`src/rtl/spi_ram_master.sv`:
```
// SPI mode-0 initiator that pushes a 13-bit start address plus a stream of 16-bit words to a RAM responder.
// Optional SPI_STALL_TIMEOUT_EN adds STALL_LIMIT and an `aborted` pulse when the stream starves too long.
module spi_ram_master #(
  parameter int unsigned CLK_DIV    = 4,
  parameter int unsigned GAP_CYCLES = 8
`ifdef SPI_STALL_TIMEOUT_EN
  , parameter int unsigned STALL_LIMIT = 1024
`endif
) (
  input  logic        clk,
  input  logic        reset,
  input  logic        start,
  input  logic [12:0] start_addr,
  input  logic        in_valid,
  input  logic [15:0] in_data,
  input  logic        in_last,
  output logic        in_ready,
  output logic        spi_sck,
  output logic        spi_cs,
  output logic        spi_mosi,
  output logic        busy,
  output logic        done
`ifdef SPI_STALL_TIMEOUT_EN
  , output logic      aborted
`endif
);

  localparam int unsigned CW = 8;
  localparam int unsigned BW = 4;
  localparam int unsigned DW = 16;

  typedef enum logic [2:0] {
    IDLE, CS_SETUP, ADDR, DATA, STALL, CS_HOLD, GAP
  } state_e;

  state_e         state_q, state_d;
  logic [CW-1:0]  cnt_q, cnt_d;
  logic [BW-1:0]  bit_q, bit_d;
  logic [DW-1:0]  shift_q, shift_d;
  logic           last_q, last_d;
  logic           sck_q, sck_d;
  logic           cs_q, cs_d;
  logic           mosi_q, mosi_d;
  logic           in_ready_q, in_ready_d;
  logic           busy_q, busy_d;
  logic           done_q, done_d;
  logic           take_c;
  logic           load_c;
`ifdef SPI_STALL_TIMEOUT_EN
  localparam int unsigned SW = $clog2(STALL_LIMIT + 1);
  logic [SW-1:0]  stall_cnt_q, stall_cnt_d;
  logic           abort_q, abort_d;
  logic           aborted_q, aborted_d;
  assign aborted = aborted_q;
`endif

  assign in_ready = in_ready_q;
  assign spi_sck  = sck_q;
  assign spi_cs   = cs_q;
  assign spi_mosi = mosi_q;
  assign busy     = busy_q;
  assign done     = done_q;

  // State and output registers
  always_ff @(posedge clk) begin
    if (reset) begin
      state_q    <= IDLE;
      cnt_q      <= '0;
      bit_q      <= '0;
      shift_q    <= '0;
      last_q     <= 1'b0;
      sck_q      <= 1'b0;
      cs_q       <= 1'b1;
      mosi_q     <= 1'b0;
      in_ready_q <= 1'b0;
      busy_q     <= 1'b0;
      done_q     <= 1'b0;
`ifdef SPI_STALL_TIMEOUT_EN
      stall_cnt_q <= '0;
      abort_q     <= 1'b0;
      aborted_q   <= 1'b0;
`endif
    end else begin
      state_q    <= state_d;
      cnt_q      <= cnt_d;
      bit_q      <= bit_d;
      shift_q    <= shift_d;
      last_q     <= last_d;
      sck_q      <= sck_d;
      cs_q       <= cs_d;
      mosi_q     <= mosi_d;
      in_ready_q <= in_ready_d;
      busy_q     <= busy_d;
      done_q     <= done_d;
`ifdef SPI_STALL_TIMEOUT_EN
      stall_cnt_q <= stall_cnt_d;
      abort_q     <= abort_d;
      aborted_q   <= aborted_d;
`endif
    end
  end

  assign take_c = in_valid & in_ready_q;

  // Next-state and output decode; in_ready is raised one cycle ahead so it is high on the boundary cycle
  always_comb begin
    state_d    = state_q;
    cnt_d      = cnt_q;
    bit_d      = bit_q;
    shift_d    = shift_q;
    last_d     = last_q;
    sck_d      = sck_q;
    cs_d       = cs_q;
    mosi_d     = mosi_q;
    in_ready_d = 1'b0;
    busy_d     = busy_q;
    done_d     = 1'b0;
    load_c     = 1'b0;
`ifdef SPI_STALL_TIMEOUT_EN
    stall_cnt_d = '0;
    abort_d     = abort_q;
    aborted_d   = 1'b0;
`endif
    case (state_q)
      IDLE: begin
        if (start) begin
          state_d = CS_SETUP;
          busy_d  = 1'b1;
          cs_d    = 1'b0;
          sck_d   = 1'b0;
          cnt_d   = '0;
          bit_d   = '0;
          shift_d = {2'b00, start_addr, 1'b0};
          mosi_d  = 1'b0;
          last_d  = 1'b0;
`ifdef SPI_STALL_TIMEOUT_EN
          abort_d = 1'b0;
`endif
        end
      end
      CS_SETUP: begin
        if (cnt_q == CW'(CLK_DIV - 1)) begin
          state_d = ADDR;
          cnt_d   = '0;
          bit_d   = '0;
        end else begin
          cnt_d = cnt_q + CW'(1);
        end
      end
      ADDR, DATA: begin
        if (cnt_q != CW'(CLK_DIV - 1)) begin
          cnt_d = cnt_q + CW'(1);
          if (sck_q && (bit_q == BW'(DW - 1)) && (cnt_q == CW'(CLK_DIV - 2)) &&
              ((state_q == ADDR) || !last_q)) begin
            in_ready_d = 1'b1;
          end
        end else if (!sck_q) begin
          sck_d = 1'b1;
          cnt_d = '0;
        end else if (bit_q != BW'(DW - 1)) begin
          sck_d   = 1'b0;
          cnt_d   = '0;
          bit_d   = bit_q + BW'(1);
          mosi_d  = shift_q[DW-1];
          shift_d = {shift_q[DW-2:0], 1'b0};
        end else begin
          sck_d = 1'b0;
          cnt_d = '0;
          bit_d = '0;
          if ((state_q == DATA) && last_q) begin
            state_d = CS_HOLD;
          end else if (take_c) begin
            load_c = 1'b1;
          end else begin
            state_d    = STALL;
            in_ready_d = 1'b1;
          end
        end
      end
      STALL: begin
        if (take_c) begin
          load_c = 1'b1;
`ifdef SPI_STALL_TIMEOUT_EN
        end else if (stall_cnt_q == SW'(STALL_LIMIT - 1)) begin
          state_d = CS_HOLD;
          cnt_d   = '0;
          abort_d = 1'b1;
`endif
        end else begin
          in_ready_d = 1'b1;
`ifdef SPI_STALL_TIMEOUT_EN
          stall_cnt_d = stall_cnt_q + SW'(1);
`endif
        end
      end
      CS_HOLD: begin
        if (cnt_q == CW'(CLK_DIV - 1)) begin
          state_d = GAP;
          cs_d    = 1'b1;
          cnt_d   = '0;
        end else begin
          cnt_d = cnt_q + CW'(1);
        end
      end
      GAP: begin
        if (cnt_q == CW'(GAP_CYCLES - 1)) begin
          state_d = IDLE;
          busy_d  = 1'b0;
          cnt_d   = '0;
`ifdef SPI_STALL_TIMEOUT_EN
          if (abort_q) aborted_d = 1'b1;
          else         done_d    = 1'b1;
`else
          done_d = 1'b1;
`endif
        end else begin
          cnt_d = cnt_q + CW'(1);
        end
      end
      default: state_d = IDLE;
    endcase

    // Accepted word: its first bit's low phase begins next cycle
    if (load_c) begin
      state_d = DATA;
      shift_d = {in_data[DW-2:0], 1'b0};
      mosi_d  = in_data[DW-1];
      last_d  = in_last;
      bit_d   = '0;
      cnt_d   = '0;
      sck_d   = 1'b0;
    end
  end

endmodule
```
`config.mk`:
```
export PLATFORM = ihp-sg13g2
export DESIGN_NAME = spi_ram_master
export DESIGN_NICKNAME = d
export VERILOG_FILES = /design/src/rtl/spi_ram_master.sv
export SDC_FILE = /design/constraint.sdc
export NUM_CORES = 1
export LEC_CHECK = 0
export BUFFER_PORTS_ARGS = -buffer_cell sg13g2_buf_2
export CAP_MARGIN = 20
export CORE_MARGIN = 20
export CORE_UTILIZATION = 50
export DETAILED_ROUTE_END_ITERATION = 7
export PLACE_DENSITY_LB_ADDON = 0.1
export SYNTH_ARGS = -nofsm -noshare
export SYNTH_HDL_FRONTEND = slang
export SYNTH_SLANG_ARGS = --single-unit
```
`constraint.sdc`:
```
create_clock -name clk -period 2.75 [get_ports clk]
set_input_delay 0.55 -clock clk [delete_from_list [all_inputs] [get_ports clk]]
set_output_delay 0.55 -clock clk [all_outputs]
set_load 0.05 [all_outputs]
```
==> summary.txt, run 1 <==
Outcome
  – Outcome: complete, no violations

Power and ir drop
  – Tot Pwr: ~1500 uW
  – Pwr Density: 314 mW/mm^2
  – VDD IR-drop max: about 2.4 mV
  – Psw: around 400 uW
  – Clock power share: 0.161
  – Gate power share: 0.260
  – Static leakage: 0.206 uW
  – Internal power: 1150 uW
  – Sequential power share: 0.579
  – Switching Fraction: 0.256

Logic synthesis
  – Syn_area_per_cell: 15.0 sq um
  – Mapped Area: 0.00421 sq mm
  – Warning count from the yosys run: 1
  – Synth cell types: 28
  – Mapped Cells: 280
  – Synth Register Bits: 37
  – Sequential area share after synthesis: 0.431

Detailed routing
  – Metal3 Routed Length: approximately 3800 um
  – DRC: 0
  – Detailed Route Iter0 Violations: 110
  – Metal4 wire length: 258 um
  – Final wirelength: 8410 um
  – DRT Metal2 WL: between 4000 and 5000 um
  – Via-to-Cell Ratio: a little over 6
  – DR pass1 iterations: 4
  – DR WL/cell: 23.0 um
  – Antenna Nets Post-Route: 0
  – DR vias: 2219

CTS
  – CTS root buf: buf_4
  – Setup bufs post-CTS: 0
  – Skew-Pair Late Insertion Delay: 230 ps
  – CTS clock-pin slew for the worst setup and hold paths: 40 ps
  – H-Tree Depth: 3
  – Inserted Clock Buffers: 9
  – Post-CTS sizing: 0
  – CTS tree: built
  – # hold bufs at CTS: 0
  – Clock buffer depth: 2
  – Clock sink total: 37

Setup path
  – CP Cell Sequence: buf_1 -> buf_1 -> nor2b_1 -> o21ai_1 -> o21ai_1 -> nand2b_2 -> buf_1 -> buf_1 -> a21oi_1 -> a21o_1
  – Delay-heaviest family, CP: buffers and inverters
  – CP most frequent cell: buf_1
  – Slowest stage delay, CP: 260 ps
  – CP max-delay cell: dfrbpq_1
  – Critical Path End Type: flip-flop
  – Startpoint types: flip-flop
  – Critical path peak fanout: 8
  – Critical Path RT: between 2000 and 3000 ps
  – Crit path arrival time: between 1500 and 2000 ps
  – Crit path buffers/inverters: 4
  – CP Class: flip-flop to flip-flop

Final layout
  – Antenna cells: 0
  – Layout cell share with drive strength beyond 1: 0.142
  – Filler cells: about 430
  – Most frequent cells in the layout: buf_2, dfrbpq_1, tiehi, nand2_1, a21oi_1
  – Multi-input gate area: 0.00218 sq mm
  – Nets: 399
  – Register area: 0.00181 sq mm
  – Most frequent standard cell in the layout excluding fill and tap cells: buf_2
  – Area Growth Syn to Fin: 17.2%

Timing
  – RSZ-0062 raised after global routing: false
  – Crit share post-route: 0.653
  – Final hold violation count: 0
  – Tightest Pin Transition: 314 ps
  – Minimum clock period: 1800 ps
  – Setup TNS: 0 ps
  – Clock Skew: 5.57 ps
  – Final hold slack: 299 ps
  – Max-fanout violation count: 0
  – Final setup fails: 0
  – Final slew viol count: 0
  – FMAX: 557 MHz
  – Max transition margin: 0.875

Floorplan
  – I/O pin count: 40
  – Die area: roughly 0.017 sq mm
  – Core footprint: slightly below 0.008 sq mm
  – Starting density of the core: 0.531
  – Die width: 132 um
  – Floorplan row count: 23
  – Taps Inserted: 0
  – DIE HEIGHT: 132 um

Global route
  – Largest net degree at the start of global routing: 9
  – First-pass GRT wire length: between 10000 and 15000 um
  – GR Util All Layers: 0.0695
  – Antenna violations before repair: 0
  – Vias in the first global route: 2223
  – GRT overflow: 0

Placed design
  – HPWL after DPL: between 6000 and 7000 um
  – Port Buf Inserts: 39
  – Gpl congestion: just over 0.5

Run
  – Max Cap Viol: 0

Worst hold path
  – Hold Crit Class: flip-flop to flip-flop
[kinds of logic (layout without fill, tap and decap cells)]
kind of cell	Yosys count	in the layout	synth area share
compound gates	82	82	0.197
other cells	1	37	0.00172
simple gates	114	114	0.241
xor+xnor	3	3	0.0103
flops	37	37	0.431
buf+inv	27	77	0.0500
mux	16	16	0.0690
[registers in the layout, indices dropped and copies added, names as in the netlist]
signal and count:
spi_sck 1, busy 1, last_q 1, in_ready 1
done 1, cnt_q 8, spi_cs 1, spi_mosi 1
state_q 3, shift_q 15, bit_q 4
[layout make-up]
| type | instances | area share |
|---|---|---|
| clock buffers | 9 | 0.0265 |
| flip-flops and latches | 37 | 0.367 |
| repair buffers | 56 | 0.0967 |
| clock inverters | 3 | 0.00331 |
| multi-input cells | 215 | 0.442 |
| tie cells | 37 | 0.0544 |
| inverters | 9 | 0.00993 |
[power by group through the flow]
stage                     Clock (uW)  Combinational, uW  Sequential, uW
after detailed placement           0                396             905
after global placement             0                394             901
final                            249                402             897
after CTS                        257                399             896
after global routing             277                449             903
after floorplan                    0                311             900
[path summary, 6_finish.rpt]
kind | slack, ps | to | cells after the start | start
worst max-delay path | 950 | shift_q[12] | 10 | state_q[1]
worst min-delay path | 300 | shift_q[15] | 2 | shift_q[15]
worst max register to register | 950 | shift_q[12] | 10 | state_q[1]
worst min register to register | 300 | shift_q[15] | 2 | shift_q[15]
[worst min-delay path: cells and delay by family, from the launching register on]
kind             cells  cell delay (ps)
AND/OR/NAND/NOR      1               40
AO/OA/AOI/OAI        1               40
flip-flops           1              190
[routing by layer]
metal / part of all wire / global-route usage
Metal2: 0.52 / 0.175
Metal3: 0.45 / 0.111
Metal4: 0.031 / 0
Metal5: 0 / 0
[through the flow]
stage                     instance area [sq um]  utilization  cells  setup WS, ps
final                                      4930        0.622    366           954
after global routing                       4930        0.622    366           786
after CTS                                  4930        0.622    366           972
after detailed placement                   4790        0.604    354           891
after global placement                     4790        0.604    354           939
after floorplan                            4470            -    316          1250
[synth_stat cells (all sizes together)]
| library cell | number | area (sq um) |
|---|---|---|
| a21o | 15 | 191 |
| a21oi | 30 | 272 |
| a221oi | 4 | 58.1 |
| a22oi | 6 | 65.1 |
| and2 | 6 | 56.2 |
| and4 | 3 | 43.5 |
| buf | 18 | 161 |
| dfrbpq | 37 | 1810 |
| inv | 9 | 49.0 |
| mux2 | 16 | 290 |
| nand2 | 31 | 225 |
| nand2b | 6 | 59.9 |
| nand3 | 12 | 109 |
| nand4 | 7 | 76.2 |
| nor2 | 23 | 167 |
| nor2b | 4 | 36.3 |
| nor3 | 10 | 90.7 |
| nor4 | 5 | 76.2 |
| o21ai | 27 | 245 |
| or2 | 5 | 45.4 |
| or4 | 2 | 29.0 |
| tiehi | 1 | 7.26 |
| xor2 | 3 | 43.5 |
(Power assumes the default switching activity.)
==> run 2, diff against run 1 <==
- clock period: 2.75 -> 1.44 ns (I/O delays scaled with it)
==> summary.txt, run 2 (synthesis gave the netlist of run 1 again) <==
Detailed routing
  – Via-to-Cell Ratio: 5.78 (-4.6%)
  – DR WL/cell: 21.8 um (-5.1%)
  – DR pass1 iterations: 4 (unchanged)
  – DR vias: 2353 (+6.0%)
  – Detailed Route Iter0 Violations: 151 (+37%)
  – Final wirelength: 8870 um (+5.5%)
  – DRC: 0 (unchanged)
  – Antenna Nets Post-Route: 0 (unchanged)

Setup path
  – Worst reg2reg path startpoint: cnt_q[4]
  – CP Cell Sequence: buf_8 -> nor4_2 -> nand4_1 -> a221oi_1 -> nand3_1 -> a221oi_1
  – Crit path capture: state_q[1]
  – Slowest stage delay, CP: 210 ps (-50 ps)
  – Delay-heaviest family, CP: simple AND/OR/NAND/NOR gates
  – WP depth: 6 (-4)
  – Crit path arrival time: 1450 ps (-460 ps)
  – Startpoint types: flip-flop
  – CP max-delay cell: dfrbpq_2
  – CP most frequent cell: a221oi_1
  – Critical Path End Type: flip-flop
  – R2r endpoint: state_q[1]
  – Crit path buffers/inverters: 1 (-3)
  – Critical path peak fanout: 4 (-4)
  – Critical Path RT: 1520 ps (-1340 ps)
  – Reg2Reg Depth: 6 (-4)
  – Critical Path Start: cnt_q[4]
  – Flop-to-flop setup slack: 70 ps (-880 ps)
  – CP Class: flip-flop to flip-flop

Power and ir drop
  – Pwr Density: 580 mW/mm^2 (+85%)
  – Tot Pwr: 3120 uW (+100%)
  – VDD IR-drop max: 5.38 mV (+120%)
  – Static leakage: 0.180 uW (-13%)

Timing
  – Final hold slack: 246 ps (-52.1 ps)
  – Max transition margin: 0.884 (+0.00973)
  – Clock Skew: 7.07 ps (+1.50 ps)
  – Minimum clock period: 1370 ps (-426 ps)
  – Final setup fails: 0 (unchanged)
  – Crit share post-route: 0.951 (+0.298)
  – Tightest Pin Transition: 290 ps (-24.4 ps)
  – FMAX: 730 MHz (+31%)
  – Final slew viol count: 0 (unchanged)
  – RSZ-0062 raised after global routing: true
  – Final hold violation count: 0 (unchanged)
  – Max-fanout violation count: 0 (unchanged)

CTS
  – Clock buffer depth: 2 (unchanged)
  – Skew-Pair Late Insertion Delay: 230 ps (about the same)
  – Inserted Clock Buffers: 9 (unchanged)
  – H-Tree Depth: 3 (unchanged)
  – # hold bufs at CTS: 0 (unchanged)
  – Clock sink total: 37 (unchanged)
  – CTS clock-pin slew for the worst setup and hold paths: 50 ps (about the same)
  – CTS root buf: buf_4
  – CTS tree: built

Floorplan
  – Starting density of the core: 0.531 (unchanged)
  – Core footprint: 0.00793 sq mm (unchanged)
  – I/O pin count: 40 (unchanged)
  – Die width: 132 um (unchanged)
  – DIE HEIGHT: 132 um (unchanged)
  – Taps Inserted: 0 (unchanged)
  – Floorplan row count: 23 (unchanged)
  – Die area: 0.0174 sq mm (unchanged)

Run
  – Max Cap Viol: 0 (unchanged)

Placed design
  – Port Buf Inserts: 39 (unchanged)
  – HPWL after DPL: 6910 um (+5.4%)
  – Gpl congestion: 0.507 (-0.16%)
  – Placed Instances: 376 (+6.2%)

Global route
  – First-pass GRT wire length: 13800 um (+1.7%)
  – GRT overflow: 0 (unchanged)
  – Largest net degree at the start of global routing: 9 (unchanged)
  – Vias in the first global route: 2322 (+4.5%)
  – Antenna violations before repair: 0 (unchanged)
  – GR Util All Layers: 0.0700 (+0.000465)

Final layout
  – Final cell count without fillers: 407 (+11%)
  – Area Growth Syn to Fin: 27.7%
  – Nets: 440 (+10%)
  – Top reg by flops: shift_q
  – Layout cell share with drive strength beyond 1: 0.184 (+0.0422)
  – Max reg flops: 15 (unchanged)
  – Antenna cells: 0 (unchanged)
  – Most frequent cells in the layout: buf_2, buf_1, tiehi, dfrbpq_1, nand2_1
  – Most frequent standard cell in the layout excluding fill and tap cells: buf_2
  – Largest regs: shift_q: 15 flops, cnt_q: 8 flops, bit_q: 4 flops
  – Filler cells: 443 (+2.3%)

Outcome
  – Outcome: complete, no violations

Worst hold path
  – Hold Crit Class: input port to flip-flop
-- run 2: changes by cell type in the layout (fill, tap and decap cells not counted), moves of 4 or more --
cell / previous run / this run
buf_2: 39 / 45
buf_8: 0 / 4
buf_4: 9 / 13
buf_1: 17 / 44
-- run 2: worst min-delay path by stage --
stage,start,end,slack (ps),depth (start not counted)
final,in_last,last_q,250,3
after CTS,reset,state_q[0],230,2
after global routing,reset,state_q[0],230,2
after detailed placement,shift_q[15],shift_q[15],290,2
after floorplan,shift_q[15],shift_q[15],270,2
after global placement,shift_q[15],shift_q[15],290,2
-- run 2: through the flow --
stage	area [sq um]	setup WS, ps	TNS (ps)	util
2_1_floorplan	4470	60.4	0	-
3_3_place_gp	5010	73.4	0	0.632
3_5_place_dp	5010	-39.7	-71.0	0.632
4_1_cts	5160	12.9	0	0.651
5_1_grt	5380	-61.9	-103	0.678
6_report	5380	69.9	0	0.678
-- run 2: cell type report --
| class | count | area (sq um) | share of cell area |
|---|---|---|---|
| Tie cell | 37 | 269 | 0.0499 |
| Multi-Input combinational cell | 215 | 2210 | 0.412 |
| Clock inverter | 3 | 16.3 | 0.00304 |
| Inverter | 9 | 49.0 | 0.00911 |
| Timing Repair Buffer | 97 | 880 | 0.164 |
| Clock buffer | 9 | 131 | 0.0243 |
| Sequential cell | 37 | 1820 | 0.338 |
-- run 2: power breakdown --
| group | switching, uW | internal (uW) |
|---|---|---|
| clock network | 241 | 235 |
| registers | 66.5 | 1640 |
| logic | 492 | 441 |
| total | 800 | 2320 |
-- run 2: timing repair --
item                       in CTS  in global routing
cloned                          0                  0
resized for setup               0                 13
pin swaps                       1                 11
setup endpoints to repair       2                 33
setup buffers                   1                 18
-- run 2: worst register-to-register path, stage delays in order, from the launching register on --
cell and delay, ps:
dfrbpq_2 210, buf_8 80, nor4_2 170, nand4_1 200, a221oi_1 200, nand3_1 200
a221oi_1 170
-- run 2: layer usage --
metal / wire length [um] / global-route usage
Metal2: 4780 / 0.175
Metal3: 3790 / 0.112
Metal4: 302 / 0.00108
Metal5: 0 / 0
